**src/rtl/mem_responder_if.sv**
```systemverilog
// ---------------------------------------------------------------------------
// mem_responder_if
//
// CPU-side strobe bus between the VeriRISC controller/datapath and the
// memory responder.
//
//   addr      CPU address, sampled on every edge where a strobe is high
//   data_in   write data from the accumulator
//   mem_rd    read strobe (level; may be held for a burst)
//   mem_wr    write strobe (single-cycle pulse)
//   data_out  registered read data
//   rd_valid  high the cycle after an accepted read
//   wr_ack    one-cycle pulse the cycle after an accepted write
//
// The master modport is the CPU side and the slave modport is the responder.
// ---------------------------------------------------------------------------
interface mem_responder_if #(
    parameter int AWIDTH = 5,
    parameter int DWIDTH = 8
);
    logic [AWIDTH-1:0] addr;
    logic [DWIDTH-1:0] data_in;
    logic              mem_rd;
    logic              mem_wr;
    logic [DWIDTH-1:0] data_out;
    logic              rd_valid;
    logic              wr_ack;

    modport master (
        output addr,
        output data_in,
        output mem_rd,
        output mem_wr,
        input  data_out,
        input  rd_valid,
        input  wr_ack
    );

    modport slave (
        input  addr,
        input  data_in,
        input  mem_rd,
        input  mem_wr,
        output data_out,
        output rd_valid,
        output wr_ack
    );
endinterface

```
**src/rtl/mem_responder.sv**
```systemverilog
// ---------------------------------------------------------------------------
// mem_responder
//
// Memory-side responder for the VeriRISC mem_rd / mem_wr strobes. Services
// the strobes against an internal 2**AWIDTH x DWIDTH register file, returns
// registered read data and write acknowledgements, flags protocol misuse in
// a sticky error bit and counts read bursts and accepted writes.
//
// Ports:
//   clk        clock, all state updates on the rising edge
//   reset      asynchronous active-low reset (memory contents are kept)
//   bus        CPU strobe bus (slave side): addr, data_in, mem_rd, mem_wr,
//              data_out, rd_valid, wr_ack
//   load_en    preload write enable (test / boot)
//   load_addr  preload address
//   load_data  preload data
//   err_clr    synchronous clear of err (a new violation wins)
//   err        sticky protocol-error flag
//   rd_bursts  saturating count of read bursts
//   wr_count   saturating count of accepted CPU writes
// ---------------------------------------------------------------------------
module mem_responder #(
    parameter int AWIDTH = 5,
    parameter int DWIDTH = 8,
    parameter int CWIDTH = 8
) (
    input  logic              clk,
    input  logic              reset,
    mem_responder_if.slave    bus,
    input  logic              load_en,
    input  logic [AWIDTH-1:0] load_addr,
    input  logic [DWIDTH-1:0] load_data,
    input  logic              err_clr,
    output logic              err,
    output logic [CWIDTH-1:0] rd_bursts,
    output logic [CWIDTH-1:0] wr_count
);

    localparam int DEPTH = 2 ** AWIDTH;
    localparam int NCNT  = 2;   // 0: read bursts, 1: accepted writes

    typedef enum logic [1:0] {
        S_IDLE  = 2'd0,
        S_READ  = 2'd1,
        S_WRITE = 2'd2
    } state_t;

    // -----------------------------------------------------------------------
    // Storage
    // -----------------------------------------------------------------------
    logic [DWIDTH-1:0] mem [DEPTH];

    // -----------------------------------------------------------------------
    // Registered state and outputs
    // -----------------------------------------------------------------------
    state_t            state_reg;
    logic [DWIDTH-1:0] data_out_reg;
    logic              rd_valid_reg;
    logic              wr_ack_reg;
    logic              err_reg;
    logic [AWIDTH-1:0] last_addr_reg;   // address of the previous read edge

    // -----------------------------------------------------------------------
    // Protocol decode for the current edge
    // -----------------------------------------------------------------------
    logic collision;        // both strobes high: read wins
    logic wr_held;          // second consecutive write strobe
    logic rd_addr_moved;    // address changed inside a running burst
    logic load_conflict;    // preload coincides with a CPU strobe
    logic violation;
    logic wr_accept;
    logic new_burst;
    logic err_next;
    logic [NCNT-1:0] cnt_inc;

    always_comb begin
        collision     = bus.mem_rd && bus.mem_wr;
        wr_held       = (state_reg == S_WRITE) && bus.mem_wr;
        rd_addr_moved = (state_reg == S_READ) && bus.mem_rd
                        && (bus.addr != last_addr_reg);
        load_conflict = load_en && (bus.mem_rd || bus.mem_wr);
        violation     = collision || wr_held || rd_addr_moved || load_conflict;

        // A write lands only when nothing else claims the cycle: no read,
        // no preload and not the tail of a held write strobe.
        wr_accept     = bus.mem_wr && !bus.mem_rd && !load_en
                        && (state_reg != S_WRITE);

        // Any read edge not preceded by a read edge opens a new burst; this
        // includes the first read after reset, since reset returns to idle.
        new_burst     = bus.mem_rd && (state_reg != S_READ);

        // Setting beats clearing when both happen in the same cycle.
        if (violation) begin
            err_next = 1'b1;
        end else if (err_clr) begin
            err_next = 1'b0;
        end else begin
            err_next = err_reg;
        end

        cnt_inc[0] = new_burst;
        cnt_inc[1] = wr_accept;
    end

    // -----------------------------------------------------------------------
    // Memory write port. Preload and CPU write never coincide because a
    // preload drops the CPU write. Gated by reset so nothing is written on
    // an edge where reset is asserted; the array itself is never cleared.
    // -----------------------------------------------------------------------
    always_ff @(posedge clk) begin
        if (reset) begin
            if (load_en) begin
                mem[load_addr] <= load_data;
            end else if (wr_accept) begin
                mem[bus.addr] <= bus.data_in;
            end
        end
    end

    // -----------------------------------------------------------------------
    // Strobe FSM with registered outputs. The read samples the array before
    // any same-edge write, so a write followed by a read of the same address
    // on the next edge sees the new data without a bypass path.
    // -----------------------------------------------------------------------
    always_ff @(posedge clk or negedge reset) begin
        if (!reset) begin
            state_reg     <= S_IDLE;
            data_out_reg  <= '0;
            rd_valid_reg  <= 1'b0;
            wr_ack_reg    <= 1'b0;
            err_reg       <= 1'b0;
            last_addr_reg <= '0;
        end else begin
            err_reg      <= err_next;
            rd_valid_reg <= bus.mem_rd;
            wr_ack_reg   <= wr_accept;

            if (bus.mem_rd) begin
                data_out_reg  <= mem[bus.addr];
                last_addr_reg <= bus.addr;
            end

            case (state_reg)
                S_IDLE: begin
                    if (bus.mem_rd) begin
                        state_reg <= S_READ;
                    end else if (bus.mem_wr) begin
                        state_reg <= S_WRITE;
                    end
                end
                S_READ: begin
                    // Held read stays in the same burst.
                    if (bus.mem_rd) begin
                        state_reg <= S_READ;
                    end else if (bus.mem_wr) begin
                        state_reg <= S_WRITE;
                    end else begin
                        state_reg <= S_IDLE;
                    end
                end
                S_WRITE: begin
                    // A read (even alongside a stray write) always starts a
                    // new burst; a repeated write strobe just lingers here
                    // and is rejected by wr_accept.
                    if (bus.mem_rd) begin
                        state_reg <= S_READ;
                    end else if (bus.mem_wr) begin
                        state_reg <= S_WRITE;
                    end else begin
                        state_reg <= S_IDLE;
                    end
                end
                default: begin
                    state_reg <= S_IDLE;
                end
            endcase
        end
    end

    // -----------------------------------------------------------------------
    // Saturating transaction counters
    // -----------------------------------------------------------------------
    genvar gi;
    generate
        for (gi = 0; gi < NCNT; gi++) begin : g_cnt
            logic [CWIDTH-1:0] count_reg;

            always_ff @(posedge clk or negedge reset) begin
                if (!reset) begin
                    count_reg <= '0;
                end else if (cnt_inc[gi] && (count_reg != {CWIDTH{1'b1}})) begin
                    count_reg <= count_reg + CWIDTH'(1);
                end
            end
        end
    endgenerate

    // -----------------------------------------------------------------------
    // Output mapping
    // -----------------------------------------------------------------------
    assign bus.data_out = data_out_reg;
    assign bus.rd_valid = rd_valid_reg;
    assign bus.wr_ack   = wr_ack_reg;
    assign err          = err_reg;
    assign rd_bursts    = g_cnt[0].count_reg;
    assign wr_count     = g_cnt[1].count_reg;

endmodule

```
**src/flat_wrapper.sv**
```systemverilog
// flat-port wrapper written by rule: the top's interface ports become plain ports
module mem_responder_flat 
#(
    parameter int AWIDTH = 5,
    parameter int DWIDTH = 8,
    parameter int CWIDTH = 8
)
  (clk, reset, load_en, load_addr, load_data, err_clr, err, rd_bursts, wr_count, bus_addr, bus_data_in, bus_mem_rd, bus_mem_wr, bus_data_out, bus_rd_valid, bus_wr_ack);
  mem_responder_if #(.AWIDTH(AWIDTH), .DWIDTH(DWIDTH)) bus_i ();
  input  logic clk;
  input  logic reset;
  input  logic load_en;
  input  logic [AWIDTH-1:0] load_addr;
  input  logic [DWIDTH-1:0] load_data;
  input  logic err_clr;
  output logic err;
  output logic [CWIDTH-1:0] rd_bursts;
  output logic [CWIDTH-1:0] wr_count;
  input wire logic [$bits(bus_i.addr)-1:0] bus_addr;
  input wire logic [$bits(bus_i.data_in)-1:0] bus_data_in;
  input wire logic [$bits(bus_i.mem_rd)-1:0] bus_mem_rd;
  input wire logic [$bits(bus_i.mem_wr)-1:0] bus_mem_wr;
  output wire logic [$bits(bus_i.data_out)-1:0] bus_data_out;
  output wire logic [$bits(bus_i.rd_valid)-1:0] bus_rd_valid;
  output wire logic [$bits(bus_i.wr_ack)-1:0] bus_wr_ack;
  assign bus_i.addr = bus_addr;
  assign bus_i.data_in = bus_data_in;
  assign bus_i.mem_rd = bus_mem_rd;
  assign bus_i.mem_wr = bus_mem_wr;
  assign bus_data_out = bus_i.data_out;
  assign bus_rd_valid = bus_i.rd_valid;
  assign bus_wr_ack = bus_i.wr_ack;
  mem_responder #(.AWIDTH(AWIDTH), .DWIDTH(DWIDTH), .CWIDTH(CWIDTH)) u_core (.clk(clk), .reset(reset), .bus(bus_i), .load_en(load_en), .load_addr(load_addr), .load_data(load_data), .err_clr(err_clr), .err(err), .rd_bursts(rd_bursts), .wr_count(wr_count));
endmodule
```
**config.mk**
```make
export PLATFORM = ihp-sg13g2
export DESIGN_NAME = mem_responder_flat
export DESIGN_NICKNAME = d
export VERILOG_FILES = /design/src/rtl/mem_responder_if.sv /design/src/rtl/mem_responder.sv /design/src/flat_wrapper.sv
export SDC_FILE = /design/constraint.sdc
export NUM_CORES = 1
export LEC_CHECK = 0
export BUFFER_PORTS_ARGS = -buffer_cell sg13g2_buf_2
export CAP_MARGIN = 10
export CORE_MARGIN = 30
export CORE_UTILIZATION = 60
export CTS_CLUSTER_SIZE = 7
export DETAILED_ROUTE_END_ITERATION = 8
export PLACE_DENSITY_LB_ADDON = 0.1
export SLEW_MARGIN = 15
export SYNTH_ARGS = -nofsm -noshare
export SYNTH_HDL_FRONTEND = slang
export SYNTH_SLANG_ARGS = --single-unit
```
**constraint.sdc**
```tcl
create_clock -name clk -period 1.6 [get_ports clk]
set_input_delay 0.16 -clock clk [delete_from_list [all_inputs] [get_ports clk]]
set_output_delay 0.16 -clock clk [all_outputs]
set_load 0.1 [all_outputs]
```
==> results of run 1 <==
==> synthesized netlist by cell type (9+ instances only) <==
master	n	area share, %
buf_8	19	1.7
nand2b_1	25	0.87
nand3_1	31	1.1
dfrbpq_1	290	54
mux2_1	286	20
xor2_1	9	0.50
o21ai_1	48	1.7
nor3_2	13	0.81
nand2_1	24	0.67
a21oi_1	26	0.90
nand4_1	10	0.42
buf_2	20	0.69
a22oi_1	13	0.54
buf_4	45	2.5
nor3_1	45	1.6
nor2_1	14	0.39
nor2b_1	19	0.66
buf_1	30	0.83
mux4_1	56	8.2
==> power breakdown <==
part,internal (mW),switching [mW]
Sequential,11.5,0.472
Combinational,1.17,1.31
Clock,4.75,2.26
Total,17.4,4.04
==> critical path, cell delays in order (launching register included) <==
cell      delay (ps)
dfrbpq_1         190
nor2b_1          100
nor3_2            80
and2_1           160
buf_8            110
buf_2            120
mux2_1           280
buf_1            180
mux2_1           150
==> layout make-up <==
type                            instances  area [um2]  share of cell area [%]
Sequential cell                       290       14200                    45.5
Multi-Input combinational cell        651       10400                    33.2
Clock buffer                           57        2390                    7.66
Timing Repair Buffer                  217        2340                    7.49
Tie cell                              256        1860                    5.95
Inverter                                8        43.5                   0.140
Clock inverter                          1        10.9                  0.0349
==> through the flow <==
step	hold slack, ps	setup TNS [ps]	power (mW)
6_report	41.9	0	21.4
5_1_grt	1.28	-1.56	22.0
4_1_cts	1.30	0	21.5
3_5_place_dp	287	-3420	14.5
3_3_place_gp	279	-3070	14.4
2_1_floorplan	192	0	13.8
==> per-layer routing <==
metal	vias up	global-route usage, %	wire length (um)
Metal4	9	0.107	1150
Metal2	4085	21.4	25300
Metal1	4716	-	-
Metal5	-	0.0427	139
Metal3	174	14.1	21500
==> cells by family after synthesis <==
logic type / Yosys count / synth area share, %
AO/OA/AOI/OAI: 93 / 3.44
multiplexers: 342 / 28.0
AND/OR/NAND/NOR: 199 / 7.22
flip-flops: 290 / 54.4
buffers and inverters: 122 / 5.91
XOR/XNOR: 17 / 0.945
other: 1 / 0.0278
==> what timing repair did <==
action,CTS,global route
gates cloned,0,0
setup buffers,0,2
gates resized for setup,1,4
setup endpoints to repair,26,67
endpoints found under the hold margin,0,1
pin swaps,0,1
hold buffers,0,1
==> path summary, 6_finish.rpt <==
path | from | to | cells past startpoint
hold reg to reg | u_core.rd_bursts[5]$_DFFE_PN0P_ | u_core.rd_bursts[5]$_DFFE_PN0P_ | 1
hold / removal | err_clr | u_core.err$_DFFE_PN0P_ | 3
setup reg to reg | u_core.state_reg[1]$_DFFE_PN0P_ | u_core.mem[26][2]$_DFFE_PP_ | 8
max in group asynchronous | reset | u_core.wr_count[5]$_DFFE_PN0P_ | 4
min in group asynchronous | reset | u_core.bus.data_out[2]$_DFFE_PN0P_ | 1
setup / recovery | u_core.state_reg[1]$_DFFE_PN0P_ | u_core.mem[26][2]$_DFFE_PP_ | 8
==> metrics, run 1 <==
detail-routed via count per cell=6.07; WP data arrival=about 1700 ps; max-fanout violation count=0; status=finished clean; clock slew at reported path FFs=roughly 20 ps; WL final=roughly 48000 um; FMAX=roughly 660 MHz; crit-path max FO=7; Reg2Reg Setup Slack=slightly above 90 ps; synth-to-layout area growth=19.5%; row cnt=55; CTS tree=built; clock skew=between 20 and 25 ps; largest reg by FF count=u_core.mem; DR pass1 iterations=5; Cells after DPL=around 1400; Final WS setup=around 93 ps; Total GRT Usage=8.73%; Die Y=roughly 270 um; Pwr Density=just under 700 nW/um2; share of cells above drive strength 1=between 10% and 20%; maxcap violations=0; initial antenna violation count=0; Total Die Area=72200 um2; startpoint types=register; Starting Density=between 60 and 70%; Slew Limit Headroom=between 80% and 90%; Placed Area=between 20000 and 30000 um2; number of global-route vias before repair=approximately 9700; Seq/Total Area, Yosys=a little over half; gr ovfl total=0; Layout Cells excl Fill=approximately 1500; max reg flops=approximately 260; CTS root buf=buf_8; H-Tree Depth=3; first-pass GRT wire length=approximately 73000 um; # DRC=0; Cell Area, Synth=26100 um2; CTS buffer count=51; Layout Nets=1507; WL/cell=around 32 um; Clock Sinks=between 200 and 300; core box area=roughly 43000 um2; leakage=between 1000 and 1500 nW; Synth cell types=31; Critical Path RT=about 1800 ps; final setup fails=0; # Taps=0; clock latency on the worst-skew pair=330 ps; Avg Cell Area, Syn=around 25 um2; fill count=1747; Peak VDD IR=~7.5 mV; fin area=around 31000 um2; Yosys Warn Count=1; number of routed nets with antenna violations=0; final hold vios=0; Ports=59; commonest non-fill, non-tap cell in the layout=dfrbpq_1; deepest clock path buffer count=3; port buffer count=between 50 and 60; kind of critical path=register to register; gp weighted congestion=about 0.52; Slew @ Worst Pin=roughly 350 ps; n_diodes=0; #FFs+latches synth=290; DRT iter0 DRCs=between 400 and 500; synthesized instance count=between 1000 and 1500; crit share post-route=between 90% and 100%; post-placement setup slack=-154 ps; most frequent cells in the layout=dfrbpq_1, mux2_1, tiehi, buf_2, buf_1; max-slew violation count=0; crit path time final=~1500 ps; fin util=about 72%; endpoint type of the worst setup path=register; post-DP HPWL=35500 um; largest net degree at the start of global routing=9; Via Count=~9000; Synth Flop Type=dfrbpq_1; Hold Crit Class=primary input to register; die width=approximately 270 um
Power figures use the tool's default switching activity.
==> run 2: changes to the inputs <==
--- a/config.mk
+++ b/config.mk
@@ -8,7 +8,7 @@
 export BUFFER_PORTS_ARGS = -buffer_cell sg13g2_buf_2
 export CAP_MARGIN = 10
 export CORE_MARGIN = 30
-export CORE_UTILIZATION = 60
+export CORE_UTILIZATION = 61
 export CTS_CLUSTER_SIZE = 7
 export DETAILED_ROUTE_END_ITERATION = 8
 export PLACE_DENSITY_LB_ADDON = 0.1
==> metrics, run 2 (synthesis gave the netlist of run 1 again) <==
Starting Density=62.0% (was 60.3%); CTS tree=built (unchanged); Switching Share=18.8% (about the same); clock latency on the worst-skew pair=320 ps (was 330 ps); first-pass GRT wire length=71300 um (was 72700 um); startpoint types=register (unchanged); crit share post-route=94.6% (was 94.2%); most frequent cells in the layout=dfrbpq_1, mux2_1, tiehi, buf_2, buf_1 (unchanged); number of routed nets with antenna violations=0 (unchanged); Via Count=9101 (was 8984); reg2reg path depth=11 (was 8); Slew Limit Headroom=85.2% (was 86.0%); n_diodes=0 (unchanged); deepest clock path buffer count=3 (unchanged); core box area=42100 um2 (was 43300 um2); CP Launch Point=u_core.state_reg[1]$_DFFE_PN0P_ (unchanged); die width=267 um (was 269 um); Die Y=267 um (was 269 um); Psw=4.03 mW (was 4.04 mW); clock slew at reported path FFs=20 ps (about the same); Post CTS Setup Buffer Count=0 (unchanged); detail-routed via count per cell=6.11 (was 6.07); Cells after DPL=1431 (was 1419); post-placement setup slack=-123 ps (was -154 ps); Ports=59 (unchanged); Reg-to-Reg End=u_core.mem[1][6]$_DFFE_PP_ (was u_core.mem[26][2]$_DFFE_PP_); Flop pwr share=55.8% (about the same); Setup crit end=u_core.mem[1][6]$_DFFE_PP_ (was u_core.mem[26][2]$_DFFE_PP_); largest net degree at the start of global routing=9 (unchanged); endpoint type of the worst setup path=register (unchanged); internal power=17.4 mW (about the same); synth-to-layout area growth=20.2% (was 19.5%); initial antenna violation count=0 (unchanged); kind of critical path=register to register (unchanged); status=finished clean (unchanged); Hold Crit Class=primary input to register (unchanged); WL/cell=31.9 um (was 32.4 um); post-DP HPWL=35200 um (was 35500 um); Critical Path RT=1800 ps (was 1790 ps); clock skew=9.73 ps (was 20.1 ps); gr ovfl total=0 (unchanged); gp weighted congestion=0.512 (was 0.520); RSZ-0062 raised after global routing=false; Layout Cells excl Fill=1490 (was 1480); CTS buffer count=51 (unchanged); # Taps=0 (unchanged); Final WS setup=86.9 ps (was 93.0 ps); DRT iter0 DRCs=506 (was 493); number of global-route vias before repair=9612 (was 9708); maxcap violations=0 (unchanged); row cnt=54 (was 55); Total Die Area=71200 um2 (was 72200 um2); share of cells above drive strength 1=15.4% (was 14.7%); Pwr Density=683 nW/um2 (was 687 nW/um2); final hold vios=0 (unchanged); CTS root buf=buf_8 (unchanged); RR Startpoint=u_core.state_reg[1]$_DFFE_PN0P_ (unchanged); max reg flops=256 (unchanged); Reg2Reg Setup Slack=90 ps (about the same); setup TNS=0 ps (unchanged); H-Tree Depth=3 (unchanged); crit path time final=1510 ps (about the same); DR pass1 iterations=4 (was 5); leakage=930 nW (was 1010 nW); Layout Nets=1517 (was 1507); max-fanout violation count=0 (unchanged); WL final=47500 um (was 48000 um); Slew @ Worst Pin=372 ps (was 350 ps); largest reg by FF count=u_core.mem (unchanged); fin area=31400 um2 (was 31200 um2); crit-path max FO=8 (was 7); port buffer count=58 (unchanged); Clock Sinks=290 (unchanged); Clk pwr share=32.6% (was 32.7%); total chip power=21.5 mW (was 21.4 mW); fill count=1609 (was 1747); Gate power share=11.6% (about the same); Placed Area=28900 um2 (was 28800 um2); WP data arrival=1710 ps (was 1700 ps); commonest non-fill, non-tap cell in the layout=dfrbpq_1 (unchanged); Peak VDD IR=7.75 mV (was 7.45 mV); Hold Path Cell Cnt=3 (unchanged); # DRC=0 (unchanged); Total GRT Usage=8.58% (was 8.73%); FMAX=661 MHz (was 664 MHz); max-slew violation count=0 (unchanged); final setup fails=0 (unchanged)
==> run 2: changes by cell type in the layout (fill, tap and decap cells not counted), moves of 2 or more <==
| cell | delta |
|---|---|
| buf_2 | -6 |
| a21oi_1 | -2 |
| a21oi_2 | +2 |
| buf_4 | +17 |
| buf_8 | -3 |
==> run 2: cell type report <==
type | count | area, um2 | share of cell area (%)
Clock buffer | 57 | 2390 | 7.61
Clock inverter | 1 | 10.9 | 0.0347
Inverter | 8 | 43.5 | 0.139
Multi-Input combinational cell | 651 | 10400 | 33.0
Sequential cell | 290 | 14200 | 45.3
Tie cell | 256 | 1860 | 5.92
Timing Repair Buffer | 227 | 2510 | 8.00
==> run 2: repair_timing <==
item                       CTS  global route
hold buffers                 0             1
hold endpoints to repair     0             1
resized for setup            4             9
pin swaps                    0             3
setup endpoints to repair   99           136
==> run 2: power by group through the flow <==
stage / sequential (mW) / combinational, mW / clock [mW]
after CTS: 12.0 / 2.48 / 7.02
after global placement: 12.0 / 2.42 / 0
after global routing: 12.1 / 2.65 / 7.28
after floorplan: 12.4 / 1.44 / 0
final: 12.0 / 2.48 / 6.99
after detailed placement: 12.1 / 2.46 / 0
==> run 2: per-layer routing <==
metal   vias to the layer above  global-route usage (%)  wire, um
Metal1                     4740                       -         -
Metal2                     4201                    21.1     25400
Metal3                      158                    13.8     21000
Metal4                        2                   0.215      1110
Metal5                        -                       0         1
==> run 2: per-stage QoR <==
stage | hold slack, ps | util (%)
after floorplan | 192 | -
after global placement | 279 | 68.6
after detailed placement | 287 | 68.6
after CTS | 12.6 | 74.4
after global routing | 21.5 | 74.5
final | 43.5 | 74.5
==> run 2: how the worst min path moves through the flow <==
stage	to	slack, ps	from
2_1_floorplan	u_core.bus.rd_valid$_DFF_PN0_	190	bus_mem_rd
3_3_place_gp	u_core.wr_count[5]$_DFFE_PN0P_	280	u_core.wr_count[5]$_DFFE_PN0P_
3_5_place_dp	u_core.rd_bursts[5]$_DFFE_PN0P_	290	u_core.rd_bursts[5]$_DFFE_PN0P_
4_1_cts	u_core.state_reg[1]$_DFFE_PN0P_	10	bus_mem_wr
5_1_grt	u_core.err$_DFFE_PN0P_	20	err_clr
6_report	u_core.err$_DFFE_PN0P_	40	err_clr
==> run 2: critical path: stages (launching register included) <==
cell	delay, ps
dfrbpq_2	190
nor2b_2	120
nor3_2	50
buf_2	110
nand2_2	90
buf_8	90
buf_4	120
buf_8	90
nand3_1	70
a21oi_1	100
buf_4	170
mux2_1	180
==> run 3: changes to the inputs <==
==> constraint.sdc (replaced) <==
create_clock -name clk -period 1.7 [get_ports clk]
set_input_delay 0.17 -clock clk [delete_from_list [all_inputs] [get_ports clk]]
set_output_delay 0.17 -clock clk [all_outputs]
set_load 0.1 [all_outputs]
==> metrics, run 3 (synthesis gave the netlist of run 1 again) <==
status=finished clean (unchanged); clock slew at reported path FFs=30 ps (was 20 ps); n_diodes=0 (unchanged); CTS buffer count=51 (unchanged); H-Tree Depth=3 (unchanged); final hold vios=0 (unchanged); WP data arrival=1830 ps (was 1710 ps); clock latency on the worst-skew pair=320 ps (about the same); Starting Density=62.0% (unchanged); core box area=42100 um2 (unchanged); largest reg by FF count=u_core.mem (unchanged); deepest clock path buffer count=3 (unchanged); synth-to-layout area growth=18.6% (was 20.2%); Peak VDD IR=5.97 mV (was 7.75 mV); Reg2Reg Setup Slack=70 ps (was 90 ps); # Taps=0 (unchanged); # DRC=0 (unchanged); row cnt=54 (unchanged); Critical Path RT=1900 ps (was 1800 ps); WL/cell=31.8 um (was 31.9 um); detail-routed via count per cell=6.10 (was 6.11); max reg flops=256 (unchanged); Via Count=9017 (was 9101); Layout Nets=1504 (was 1517); FMAX=613 MHz (was 661 MHz); CTS tree=built (unchanged); DRT iter0 DRCs=416 (was 506); max-slew violation count=0 (unchanged); Placed Area=28400 um2 (was 28900 um2); die width=267 um (unchanged); clock skew=3.83 ps (was 9.73 ps); Hold Crit Class=primary input to register (unchanged); first-pass GRT wire length=70900 um (was 71300 um); WL final=47000 um (was 47500 um); initial antenna violation count=0 (unchanged); kind of critical path=register to register (unchanged); largest net degree at the start of global routing=9 (unchanged); post-DP HPWL=34700 um (was 35200 um); ordered list of cells on the worst path=nor2b_2 > nor3_2 > and2_2 > buf_2 > mux2_1 > buf_1 > mux2_1 (was nor2b_2 > nor3_2 > buf_2 > nand2_2 > buf_8 > buf_4 > buf_8 > nand3_1 > a21oi_1 > buf_4 > mux2_1); crit-path max FO=8 (unchanged); crit path time final=1630 ps (was 1510 ps); max-fanout violation count=0 (unchanged); final setup fails=0 (unchanged); most frequent cells in the layout=dfrbpq_1, mux2_1, tiehi, buf_2, buf_1 (unchanged); Die Y=267 um (unchanged); Hold Slack=42.4 ps (was 43.5 ps); share of cells above drive strength 1=14.3% (was 15.4%); CTS root buf=buf_8 (unchanged); number of global-route vias before repair=9738 (was 9612); gp weighted congestion=0.506 (was 0.512); commonest non-fill, non-tap cell in the layout=dfrbpq_1 (unchanged); maxcap violations=0 (unchanged); leakage=939 nW (was 930 nW); startpoint types=register (unchanged); crit share post-route=96.0% (was 94.6%); fill count=1662 (was 1609); port buffer count=58 (unchanged); DR pass1 iterations=4 (unchanged); Total Die Area=71200 um2 (unchanged); endpoint type of the worst setup path=register (unchanged); RSZ-0062 raised after global routing=true (was false); critical path's slowest cell=mux2_1 (was dfrbpq_2); CP dominant cell by count=mux2_1; Total GRT Usage=8.56% (was 8.58%); Slew Limit Headroom=86.7% (was 85.2%); number of routed nets with antenna violations=0 (unchanged); Ports=59 (unchanged); Pwr Density=650 nW/um2 (was 683 nW/um2); Clock Sinks=290 (unchanged); fin area=31000 um2 (was 31400 um2); Slew @ Worst Pin=334 ps (was 372 ps); CP peak stage delay=270 ps (was 190 ps); gr ovfl total=0 (unchanged)
## run 3: cell types whose count changed in the layout (fill, tap and decap cells not counted), sizes merged
cell	change
buf	-12
dlygate4sd3	-1
## run 3: path summary, 6_finish.rpt
check	from	to	depth (start not counted)
worst max-delay path	u_core.state_reg[1]$_DFFE_PN0P_	u_core.mem[14][5]$_DFFE_PP_	7
worst min-delay path	err_clr	u_core.err$_DFFE_PN0P_	3
worst max register to register	u_core.state_reg[1]$_DFFE_PN0P_	u_core.mem[14][5]$_DFFE_PP_	7
worst min register to register	u_core.err$_DFFE_PN0P_	u_core.err$_DFFE_PN0P_	2
max in group asynchronous	reset	u_core.rd_bursts[3]$_DFFE_PN0P_	4
min in group asynchronous	reset	u_core.last_addr_reg[4]$_DFFE_PN0P_	1
## run 3: area by class of cell
class                           count  area [um2]  share of cell area [%]
Inverter                            8        43.5                   0.141
Sequential cell                   290       14200                    45.9
Clock buffer                       57        2390                    7.72
Clock inverter                      1        10.9                  0.0352
Tie cell                          256        1860                    6.00
Timing Repair Buffer              214        2100                    6.77
Multi-Input combinational cell    651       10400                    33.5
## run 3: power breakdown
part / switching, mW / internal [mW]
Combinational: 1.22 / 1.09
Clock: 2.10 / 4.47
Sequential: 0.452 / 10.8
## run 3: layer usage
layer | wire length, um | global-route usage (%)
Metal5 | 33 | 0
Metal4 | 1230 | 0.150
Metal3 | 21200 | 14.1
Metal2 | 24600 | 20.7
## run 3: worst max-delay path, delay by kind of cell (launching register included)
family / cells / cell delay (ps)
and+or+nand+nor: 3 / 520
buffers and inverters: 2 / 360
DFF: 1 / 200
muxes: 2 / 430
## run 3: per-stage QoR
step | setup TNS, ps | power [mW] | utilization [%] | setup WS [ps] | cells
floorplan | 0 | 13.0 | - | 294 | 1319
global placement | -780 | 13.6 | 67.4 | -43.9 | 1417
detailed placement | -3940 | 13.6 | 67.4 | -84.8 | 1417
CTS | 0 | 20.2 | 73.1 | 0.499 | 1475
global route | -201 | 20.7 | 73.5 | -17.0 | 1477
finish | 0 | 20.1 | 73.5 | 68.2 | 1477
## run 3: repair_timing
item,4_1_cts,5_1_grt
setup buffers,0,2
hold buffers,0,0
endpoints found under the setup margin,11,217
pin swaps,0,4
gates resized for setup,1,28
